<file path="config.mk">
export PLATFORM = asap7
export DESIGN_NAME = traffic_light_ctrl
export DESIGN_NICKNAME = d
export VERILOG_FILES = /design/src/rtl/traffic_pkg.sv /design/src/rtl/traffic_light_ctrl_sync_edge.sv /design/src/rtl/traffic_light_ctrl.sv
export SDC_FILE = /design/constraint.sdc
export NUM_CORES = 1
export LEC_CHECK = 0
export ABC_AREA = 1
export BUFFER_PORTS_ARGS = -buffer_cell BUFx2_ASAP7_75t_R
export CORE_UTILIZATION = 53
export CORNER = TC
export DETAILED_ROUTE_END_ITERATION = 7
export PLACE_DENSITY = 0.8
export SLEW_MARGIN = 20
export SYNTH_ARGS = -nofsm -noshare
export SYNTH_HDL_FRONTEND = slang
export SYNTH_SLANG_ARGS = --single-unit
</file>
<file path="constraint.sdc">
# times in ps, capacitances in fF
create_clock -name clk -period 260 [get_ports clk]
set_input_delay 52 -clock clk [delete_from_list [all_inputs] [get_ports clk]]
set_output_delay 52 -clock clk [all_outputs]
set_load 2 [all_outputs]
</file>
<file path="src/rtl/traffic_pkg.sv">
// traffic_pkg: shared FSM state encoding, lamp patterns and display constants
package traffic_pkg;

    typedef enum logic [2:0] {
        ALLRED = 3'd0,
        NS     = 3'd1,
        EW     = 3'd2,
        PED    = 3'd3,
        FLASH  = 3'd4
    } state_t;

    localparam logic [2:0] RED    = 3'b100;
    localparam logic [2:0] YELLOW = 3'b010;
    localparam logic [2:0] GREEN  = 3'b001;
    localparam logic [2:0] OFF    = 3'b000;
    localparam logic [3:0] BLANK  = 4'hF;

endpackage

</file>
<file path="src/rtl/traffic_light_ctrl_sync_edge.sv">
// sync_edge: 2-FF synchronizer with registered rising-edge strobe
//   clk, rst_n : clock, async active-low reset
//   d          : asynchronous level input
//   level      : synchronized level (2 clk latency)
//   rise       : one-clk strobe on a rising edge of d, valid together with level
module sync_edge (
    input  logic clk,
    input  logic rst_n,
    input  logic d,
    output logic level,
    output logic rise
);
    logic s1;
    always_ff @(posedge clk or negedge rst_n) begin
        if (!rst_n) begin
            s1    <= 1'b0;
            level <= 1'b0;
            rise  <= 1'b0;
        end else begin
            s1    <= d;
            level <= s1;
            rise  <= s1 & ~level;
        end
    end
endmodule

</file>
<file path="src/rtl/traffic_light_ctrl.sv">
// traffic_light_ctrl: two-road intersection sequencer driven by the 1 s backcounter
//   Build option: define TRAFFIC_PED_EN to include the pedestrian phase.
//   clk, rst_n        : clock, async active-low reset
//   pulse_1s, count   : shared second strobe and upstream remaining seconds
//   ped_req           : async pedestrian button (ignored without TRAFFIC_PED_EN)
//   night_mode        : async night request level
//   ns_light,ew_light : {R,Y,G} per road
//   walk, ped_pending : pedestrian lamp and latched-request flag
//   phase             : current state encoding
//   disp_tens/ones    : BCD remaining seconds, blank (F) in FLASH
module traffic_light_ctrl
    import traffic_pkg::*;
#(
    parameter int T        = 10,
    parameter int YELLOW_S = 3
) (
    input  logic       clk,
    input  logic       rst_n,
    input  logic       pulse_1s,
    input  logic [3:0] count,
    input  logic       ped_req,
    input  logic       night_mode,
    output logic [2:0] ns_light,
    output logic [2:0] ew_light,
    output logic       walk,
    output logic       ped_pending,
    output logic [2:0] phase,
    output logic [3:0] disp_tens,
    output logic [3:0] disp_ones
);
    // Yellow threshold held inside its legal range 0..T-1
    localparam logic [3:0] YS = 4'((YELLOW_S < T) ? YELLOW_S : T - 1);

    state_t     state_q, state_n;
    logic       last_ew, flash_q, night, unused_night_rise, go_ped;
    logic       exp_s;
    logic [2:0] ns_n, ew_n, road;
    logic [3:0] tens_n, ones_n;

    assign exp_s = pulse_1s && count == 4'd0;

    sync_edge u_night (
        .clk  (clk),
        .rst_n(rst_n),
        .d    (night_mode),
        .level(night),
        .rise (unused_night_rise)
    );

`ifdef TRAFFIC_PED_EN
    logic ped_rise, unused_ped_level, pend_q;
    sync_edge u_ped (
        .clk  (clk),
        .rst_n(rst_n),
        .d    (ped_req),
        .level(unused_ped_level),
        .rise (ped_rise)
    );
    assign go_ped      = pend_q;
    assign ped_pending = pend_q;
    // Clearing on PED/FLASH entry wins over a coincident new edge
    always_ff @(posedge clk or negedge rst_n) begin
        if (!rst_n) begin
            pend_q <= 1'b0;
            walk   <= 1'b0;
        end else begin
            walk <= state_q == PED;
            if (state_q != state_n && (state_n == PED || state_n == FLASH))
                pend_q <= 1'b0;
            else if (ped_rise && state_q != PED && state_q != FLASH)
                pend_q <= 1'b1;
        end
    end
`else
    logic unused_ped;
    assign unused_ped  = ped_req;
    assign go_ped      = 1'b0;
    assign ped_pending = 1'b0;
    assign walk        = 1'b0;
`endif

    always_comb begin
        state_n = state_q;
        if (exp_s) begin
            case (state_q)
                ALLRED:  state_n = NS;
                NS:      state_n = go_ped ? PED : EW;
                EW:      state_n = go_ped ? PED : NS;
                PED:     state_n = last_ew ? NS : EW;
                default: state_n = ALLRED;
            endcase
            if (night)
                state_n = FLASH;
        end
    end

    always_comb begin
        road   = (count > YS) ? GREEN : YELLOW;
        ns_n   = RED;
        ew_n   = RED;
        tens_n = count / 4'd10;
        ones_n = count % 4'd10;
        case (state_q)
            NS: ns_n = road;
            EW: ew_n = road;
            FLASH: begin
                ns_n   = flash_q ? YELLOW : OFF;
                ew_n   = flash_q ? YELLOW : OFF;
                tens_n = BLANK;
                ones_n = BLANK;
            end
            default: ;
        endcase
    end

    always_ff @(posedge clk or negedge rst_n) begin
        if (!rst_n) begin
            state_q   <= ALLRED;
            last_ew   <= 1'b1;
            flash_q   <= 1'b0;
            ns_light  <= RED;
            ew_light  <= RED;
            phase     <= ALLRED;
            disp_tens <= 4'd0;
            disp_ones <= 4'd0;
        end else begin
            state_q   <= state_n;
            ns_light  <= ns_n;
            ew_light  <= ew_n;
            phase     <= state_q;
            disp_tens <= tens_n;
            disp_ones <= ones_n;
            if (state_n == NS)
                last_ew <= 1'b0;
            else if (state_n == EW)
                last_ew <= 1'b1;
            if (state_q != FLASH && state_n == FLASH)
                flash_q <= 1'b0;
            else if (state_q == FLASH && pulse_1s)
                flash_q <= ~flash_q;
        end
    end
endmodule

</file>
==> results of run 1 <==
-- through the flow --
step                utilization  hold slack, ps  power [W]  cells
floorplan                     -            25.3   0.000195    124
global placement          0.687            47.7   0.000220    183
detailed placement        0.687            48.1   0.000222    183
CTS                       0.695           0.548   0.000259    186
global route              0.698            12.9   0.000266    187
finish                    0.698            13.4   0.000257    187
-- routing by layer --
layer	routed length, um	up-vias	GRT usage
M1	-	364	-
M2	60	465	0.0874
M3	97	54	0.106
M4	24	18	0.0268
M5	12	0	0.0266
M6	0	0	0
M7	0	-	0
-- registers in the layout (all words and copies together) (netlist names) --
name,cells
state_q,3
last_ew,1
disp_tens,2
phase,3
flash_q,1
u_night.level,1
disp_ones,4
ew_light,3
u_night.s1,1
ns_light,3
-- cells by family after synthesis --
logic type	share of synthesized area
other cells	0.00587
compound gates	0.117
buf+inv	0.125
simple gates	0.181
xor+xnor	0.0108
flops	0.560
-- Yosys cell counts (all sizes together) --
cell type / number / share of area
OR2: 2 / 0.012
NOR2: 7 / 0.041
AO32: 2 / 0.016
AND3: 3 / 0.018
DFFASRHQN: 22 / 0.56
XOR2: 1 / 0.011
OAI21: 5 / 0.039
NOR3: 1 / 0.020
INV: 29 / 0.096
OA21: 2 / 0.014
NAND3: 1 / 0.011
TIELO: 1 / 0.0029
AND2: 3 / 0.018
TIEHI: 1 / 0.0029
AOI21: 4 / 0.031
BUF: 5 / 0.029
AO21: 3 / 0.018
NAND2: 10 / 0.063
-- how the worst min path moves through the flow --
stage	end	slack, ps	depth (start not counted)
floorplan	ew_light[2]	25	0
global placement	u_night.level	48	1
CTS	u_night.s1	0.5	1
detailed placement	u_night.level	48	1
global route	disp_ones[2]	13	1
finish	disp_ones[2]	13	1
-- area by class of cell --
| type | count | area share |
|---|---|---|
| tap | 38 | 0.0591 |
| tie | 24 | 0.0560 |
| clock buffer | 3 | 0.0117 |
| timing repair buffer | 27 | 0.107 |
| inverter | 29 | 0.0762 |
| multi-input combinational | 44 | 0.246 |
| sequential | 22 | 0.445 |
-- power breakdown --
part / total, W / leakage, nW / internal [W] / switching, W
clock: 0.0000388 / 0.205 / 0.0000121 / 0.0000267
combinational: 0.0000997 / 7.05 / 0.0000418 / 0.0000579
sequential: 0.000118 / 3.78 / 0.000110 / 0.00000868
total: 0.000257 / 11.0 / 0.000164 / 0.0000932
==> impl_metrics.tcl, run 1 <==
set metrics [dict create \
    fmax_mhz 4290 \
    path_depth 4 \
    yosysWarningCount 1 \
    startpoint "state_q[0]" \
    die_h_um 7.30 \
    std_cell_rows 19 \
    pin_count 28 \
    drt-initial-drc-count 9 \
    cp.buffers_inverters 0 \
    yosysUniqueCellTypes 23 \
    drt-total-wl_um 194 \
    start_util 0.555 \
    worst_pin_slew_ps 95.9 \
    syn_to_final_growth_pct 25.8 \
    finClkSkew_ps 4.85 \
    fin_area_sq_um 18.7 \
    grtUsageTotal 0.0502 \
    grt_pass1_wl_um 338 \
    multi_input_area_sq_um 4.61 \
    wire_per_inst_um 1.04 \
    crit_family "simple AND/OR/NAND/NOR gates" \
    rsz0062_at_grt "no" \
    period_needed_ps 233 \
    ys_seq_area_frac 0.560 \
    powerDensity_nw_per_um2 13700 \
    drc 0 \
    netlist_area_sq_um 14.9 \
    port_buffers 24 \
    hold_viol_final 0 \
    place_ws_ps 29.6 \
    timing.rr.start "state_q[0]" \
    post-route-period-util 0.898 \
    cpPeakStageDelay_ps 84 \
    viasPerCell 4.82 \
    firstDrtPassIters 2 \
    core_sq_um 26.9 \
    hp-class "in -> async" \
    ff2ff_setup_slack_ps 27 \
    cts_resized 0 \
    setup-tns-final_ps 0 \
    worstPathArrival_ps 262 \
    grt_max_degree 23 \
    fillers 144 \
    crit_path_start_kind "flop" \
    status "finished clean" \
    cp_slowest_cell "DFFASRHQNx1" \
    critPathCaptureType "flop" \
    ant_nets 0 \
    layout_commonest_cell "BUFx2" \
    layout-drive-gt1-share 0.302 \
    ys_seq_elements 22 \
    overflow 0 \
    dp_hpwl_um 167 \
    r2r_cells 4 \
    die_x_um 7.30 \
    hold_buffers 0 \
    grt_pass1_vias 871 \
    max_cap_violations 0 \
    drv_slew 0 \
    place_congestion 0.464 \
    reg2reg_to "flash_q" \
    avgSynthCellArea_sq_um 0.146 \
    setup-violations-final 0 \
    die_area_sq_um 53.3 \
    fin_ws_ps 26.6 \
    synth_cells 102 \
    ctsRootBufferMaster "BUFx2" \
    relSlewSlack 0.700 \
    layout_common_cells "BUFx2, INVx1, DFFASRHQNx1, TIEHIx1, NAND2x1" \
    clock_path_buffers 2 \
    cp_cell_sequence "AND3x1 -> NAND2x1 -> XOR2x2 -> AOI21x1" \
    path_class "reg -> reg" \
    tritoncts "done" \
    ff_latch_area_sq_um 8.34 \
    numCtsBuffers 3 \
    layout.nets 160 \
    cts_sinks 22 \
    placed_cell_area_sq_um 18.5 \
    num_vias 901 \
    clk_pin_slew_worst_paths_ps 34 \
    p_leak_nw 11.0 \
    worst_ir_drop_vdd_mv 7.34 \
    endpoint "flash_q" \
    crit_required_ps 288 \
    cts_max_level 1 \
    post-cts-setup-buffer-count 0 \
    diodes 0 \
    cp_max_fo 10 \
    worstSkewPairLatency_ps 46 \
]
No activity file was read; power rests on OpenSTA's default activity.
==> inputs of run 2 (changes only) <==
--- a/config.mk
+++ b/config.mk
@@ -8,2 +8,3 @@
 export ABC_AREA = 1
+export ABC_CLOCK_PERIOD_IN_PS = 260
 export BUFFER_PORTS_ARGS = -buffer_cell BUFx2_ASAP7_75t_R
@@ -12,3 +13,3 @@
 export DETAILED_ROUTE_END_ITERATION = 7
-export PLACE_DENSITY = 0.8
+export PLACE_DENSITY = 0.81
 export SLEW_MARGIN = 20
==> constraint.sdc (replaced) <==
# times in ps, capacitances in fF
create_clock -name clk -period 260 [get_ports clk]
set_input_delay 65 -clock clk [delete_from_list [all_inputs] [get_ports clk]]
set_output_delay 65 -clock clk [all_outputs]
set_load 2 [all_outputs]
==> run 2 against run 1 <==
Compared with the run above: final cell count shrank 0.53%; fmax grew 1.2%; setup slack gained 2.7 ps; total power grew 0.10%; die area is the same; critical endpoint unchanged.
==> impl_metrics.tcl, run 2 (same netlist as run 1, synthesis figures left out) <==
set metrics [dict create \
    grt_max_degree 23 \
    drv_slew 0 \
    dp_hpwl_um 179 \
    worstPathArrival_ps 259 \
    cp_slowest_cell "DFFASRHQNx1" \
    p_int_w 0.000163 \
    p_leak_nw 11.0 \
    ant_nets 0 \
    cp_cell_sequence "AND3x1 -> NAND2x1 -> XOR2x2 -> AOI21x1" \
    cts_max_level 1 \
    port_buffers 24 \
    min_from "night_mode" \
    numCtsBuffers 3 \
    swShare 0.364 \
    place_ws_ps 23.5 \
    layout_common_cells "BUFx2, INVx1, DFFASRHQNx1, TIEHIx1, NAND2x1" \
    grt_pass1_vias 922 \
    cpPeakStageDelay_ps 83 \
    die_h_um 7.30 \
    post-route-period-util 0.887 \
    pin_count 28 \
    die_area_sq_um 53.3 \
    drt-total-wl_um 210 \
    post-cts-setup-buffer-count 0 \
    worst_pin_slew_ps 98.2 \
    layout_commonest_cell "BUFx2" \
    seqPwrFrac 0.460 \
    max_cap_violations 0 \
    fin_ws_ps 29.4 \
    cts_resized 0 \
    hold_buffers 0 \
    worstSkewPairLatency_ps 46 \
    drt-initial-drc-count 16 \
    timing.rr.start "state_q[0]" \
    setup-tns-final_ps 0 \
    finClkSkew_ps 3.96 \
    wl_m2_um 62 \
    drc 0 \
    largest_register_ffs 4 \
    grtUsageTotal 0.0537 \
    finalPower_w 0.000257 \
    setup-violations-final 0 \
    die_x_um 7.30 \
    diodes 0 \
    dr_wl_m3_um 109 \
    grt_pass1_wl_um 359 \
    critPathCaptureType "flop" \
    wl_m4_um 23 \
    top_register "disp_ones" \
    startpoint "state_q[0]" \
    syn_to_final_growth_pct 25.3 \
    wire_per_inst_um 1.13 \
    ctsRootBufferMaster "BUFx2" \
    cp_max_fo 10 \
    std_cell_rows 19 \
    firstDrtPassIters 2 \
    viasPerCell 4.88 \
    crit_path_start_kind "flop" \
    start_util 0.555 \
    tritoncts "done" \
    crit_required_ps 289 \
    layout-drive-gt1-share 0.297 \
    status "finished clean" \
    core_sq_um 26.9 \
    power_frac_comb 0.388 \
    relSlewSlack 0.693 \
    hold_viol_final 0 \
    period_needed_ps 231 \
    num_vias 908 \
    layout.nets 159 \
    clk_pin_slew_worst_paths_ps 33 \
    place_congestion 0.482 \
    hp-class "in -> reg" \
    cts_sinks 22 \
    clockPowerShare 0.151 \
    p_sw_w 0.0000937 \
    powerDensity_nw_per_um2 13800 \
    clock_path_buffers 2 \
    rsz0062_at_grt "no" \
    fmax_mhz 4340 \
    overflow 0 \
    path_class "reg -> reg" \
    worst_ir_drop_vdd_mv 6.89 \
]
[run 2: changes by cell type in the layout (fill, tap and decap cells not counted), sizes merged]
cell  previous run  this run
BUF             30        29
[run 2: layer usage]
| layer | GRT usage | share of wire |
|---|---|---|
| M7 | 0 | 0 |
| M6 | 0 | 0 |
| M5 | 0.0282 | 0.067 |
| M4 | 0.0244 | 0.11 |
| M3 | 0.115 | 0.52 |
| M2 | 0.0966 | 0.30 |
[run 2: per-stage QoR]
step | util | hold WS [ps] | area, sq um | instances
detailed placement | 0.687 | 48.7 | 18.5 | 183
CTS | 0.695 | 13.1 | 18.7 | 186
floorplan | - | 38.3 | 15.9 | 124
global placement | 0.687 | 48.7 | 18.5 | 183
global route | 0.695 | 11.3 | 18.7 | 186
finish | 0.695 | 14.0 | 18.7 | 186
[run 2: cell type report]
type / instances / area [sq um]
clock buffers: 3 / 0.219
fillers: 134 / 8.19
inverters: 29 / 1.43
multi-input cells: 44 / 4.61
flip-flops and latches: 22 / 8.34
well taps: 38 / 1.11
tie cells: 24 / 1.05
repair buffers: 26 / 1.92
[run 2: power groups by stage]
| stage | sequential, W | combinational, W | clock, W |
|---|---|---|---|
| floorplan | 0.000121 | 0.0000735 | 0 |
| global placement | 0.000121 | 0.0000989 | 0 |
| detailed placement | 0.000122 | 0.000100 | 0 |
| CTS | 0.000119 | 0.000101 | 0.0000400 |
| global route | 0.000119 | 0.000105 | 0.0000416 |
| finish | 0.000118 | 0.0000998 | 0.0000390 |
[run 2: path summary, 6_finish.rpt]
| check | to | slack (ps) | cells after the start |
|---|---|---|---|
| max | flash_q | 29 | 4 |
| min | u_night.s1 | 14 | 1 |
| max reg2reg | flash_q | 29 | 4 |
| min reg2reg | u_night.level | 47 | 1 |
| max in group asynchronous | ns_light[2] | 181 | 1 |
| min in group asynchronous | disp_tens[2] | 27 | 1 |
[run 2: critical path, delay by kind of cell (launching register included)]
family	cells	cell delay [ps]
and+or+nand+nor	2	84
AOI/OAI and AO/OA	1	12
DFF	1	83
xor gates and xnor gates	1	32
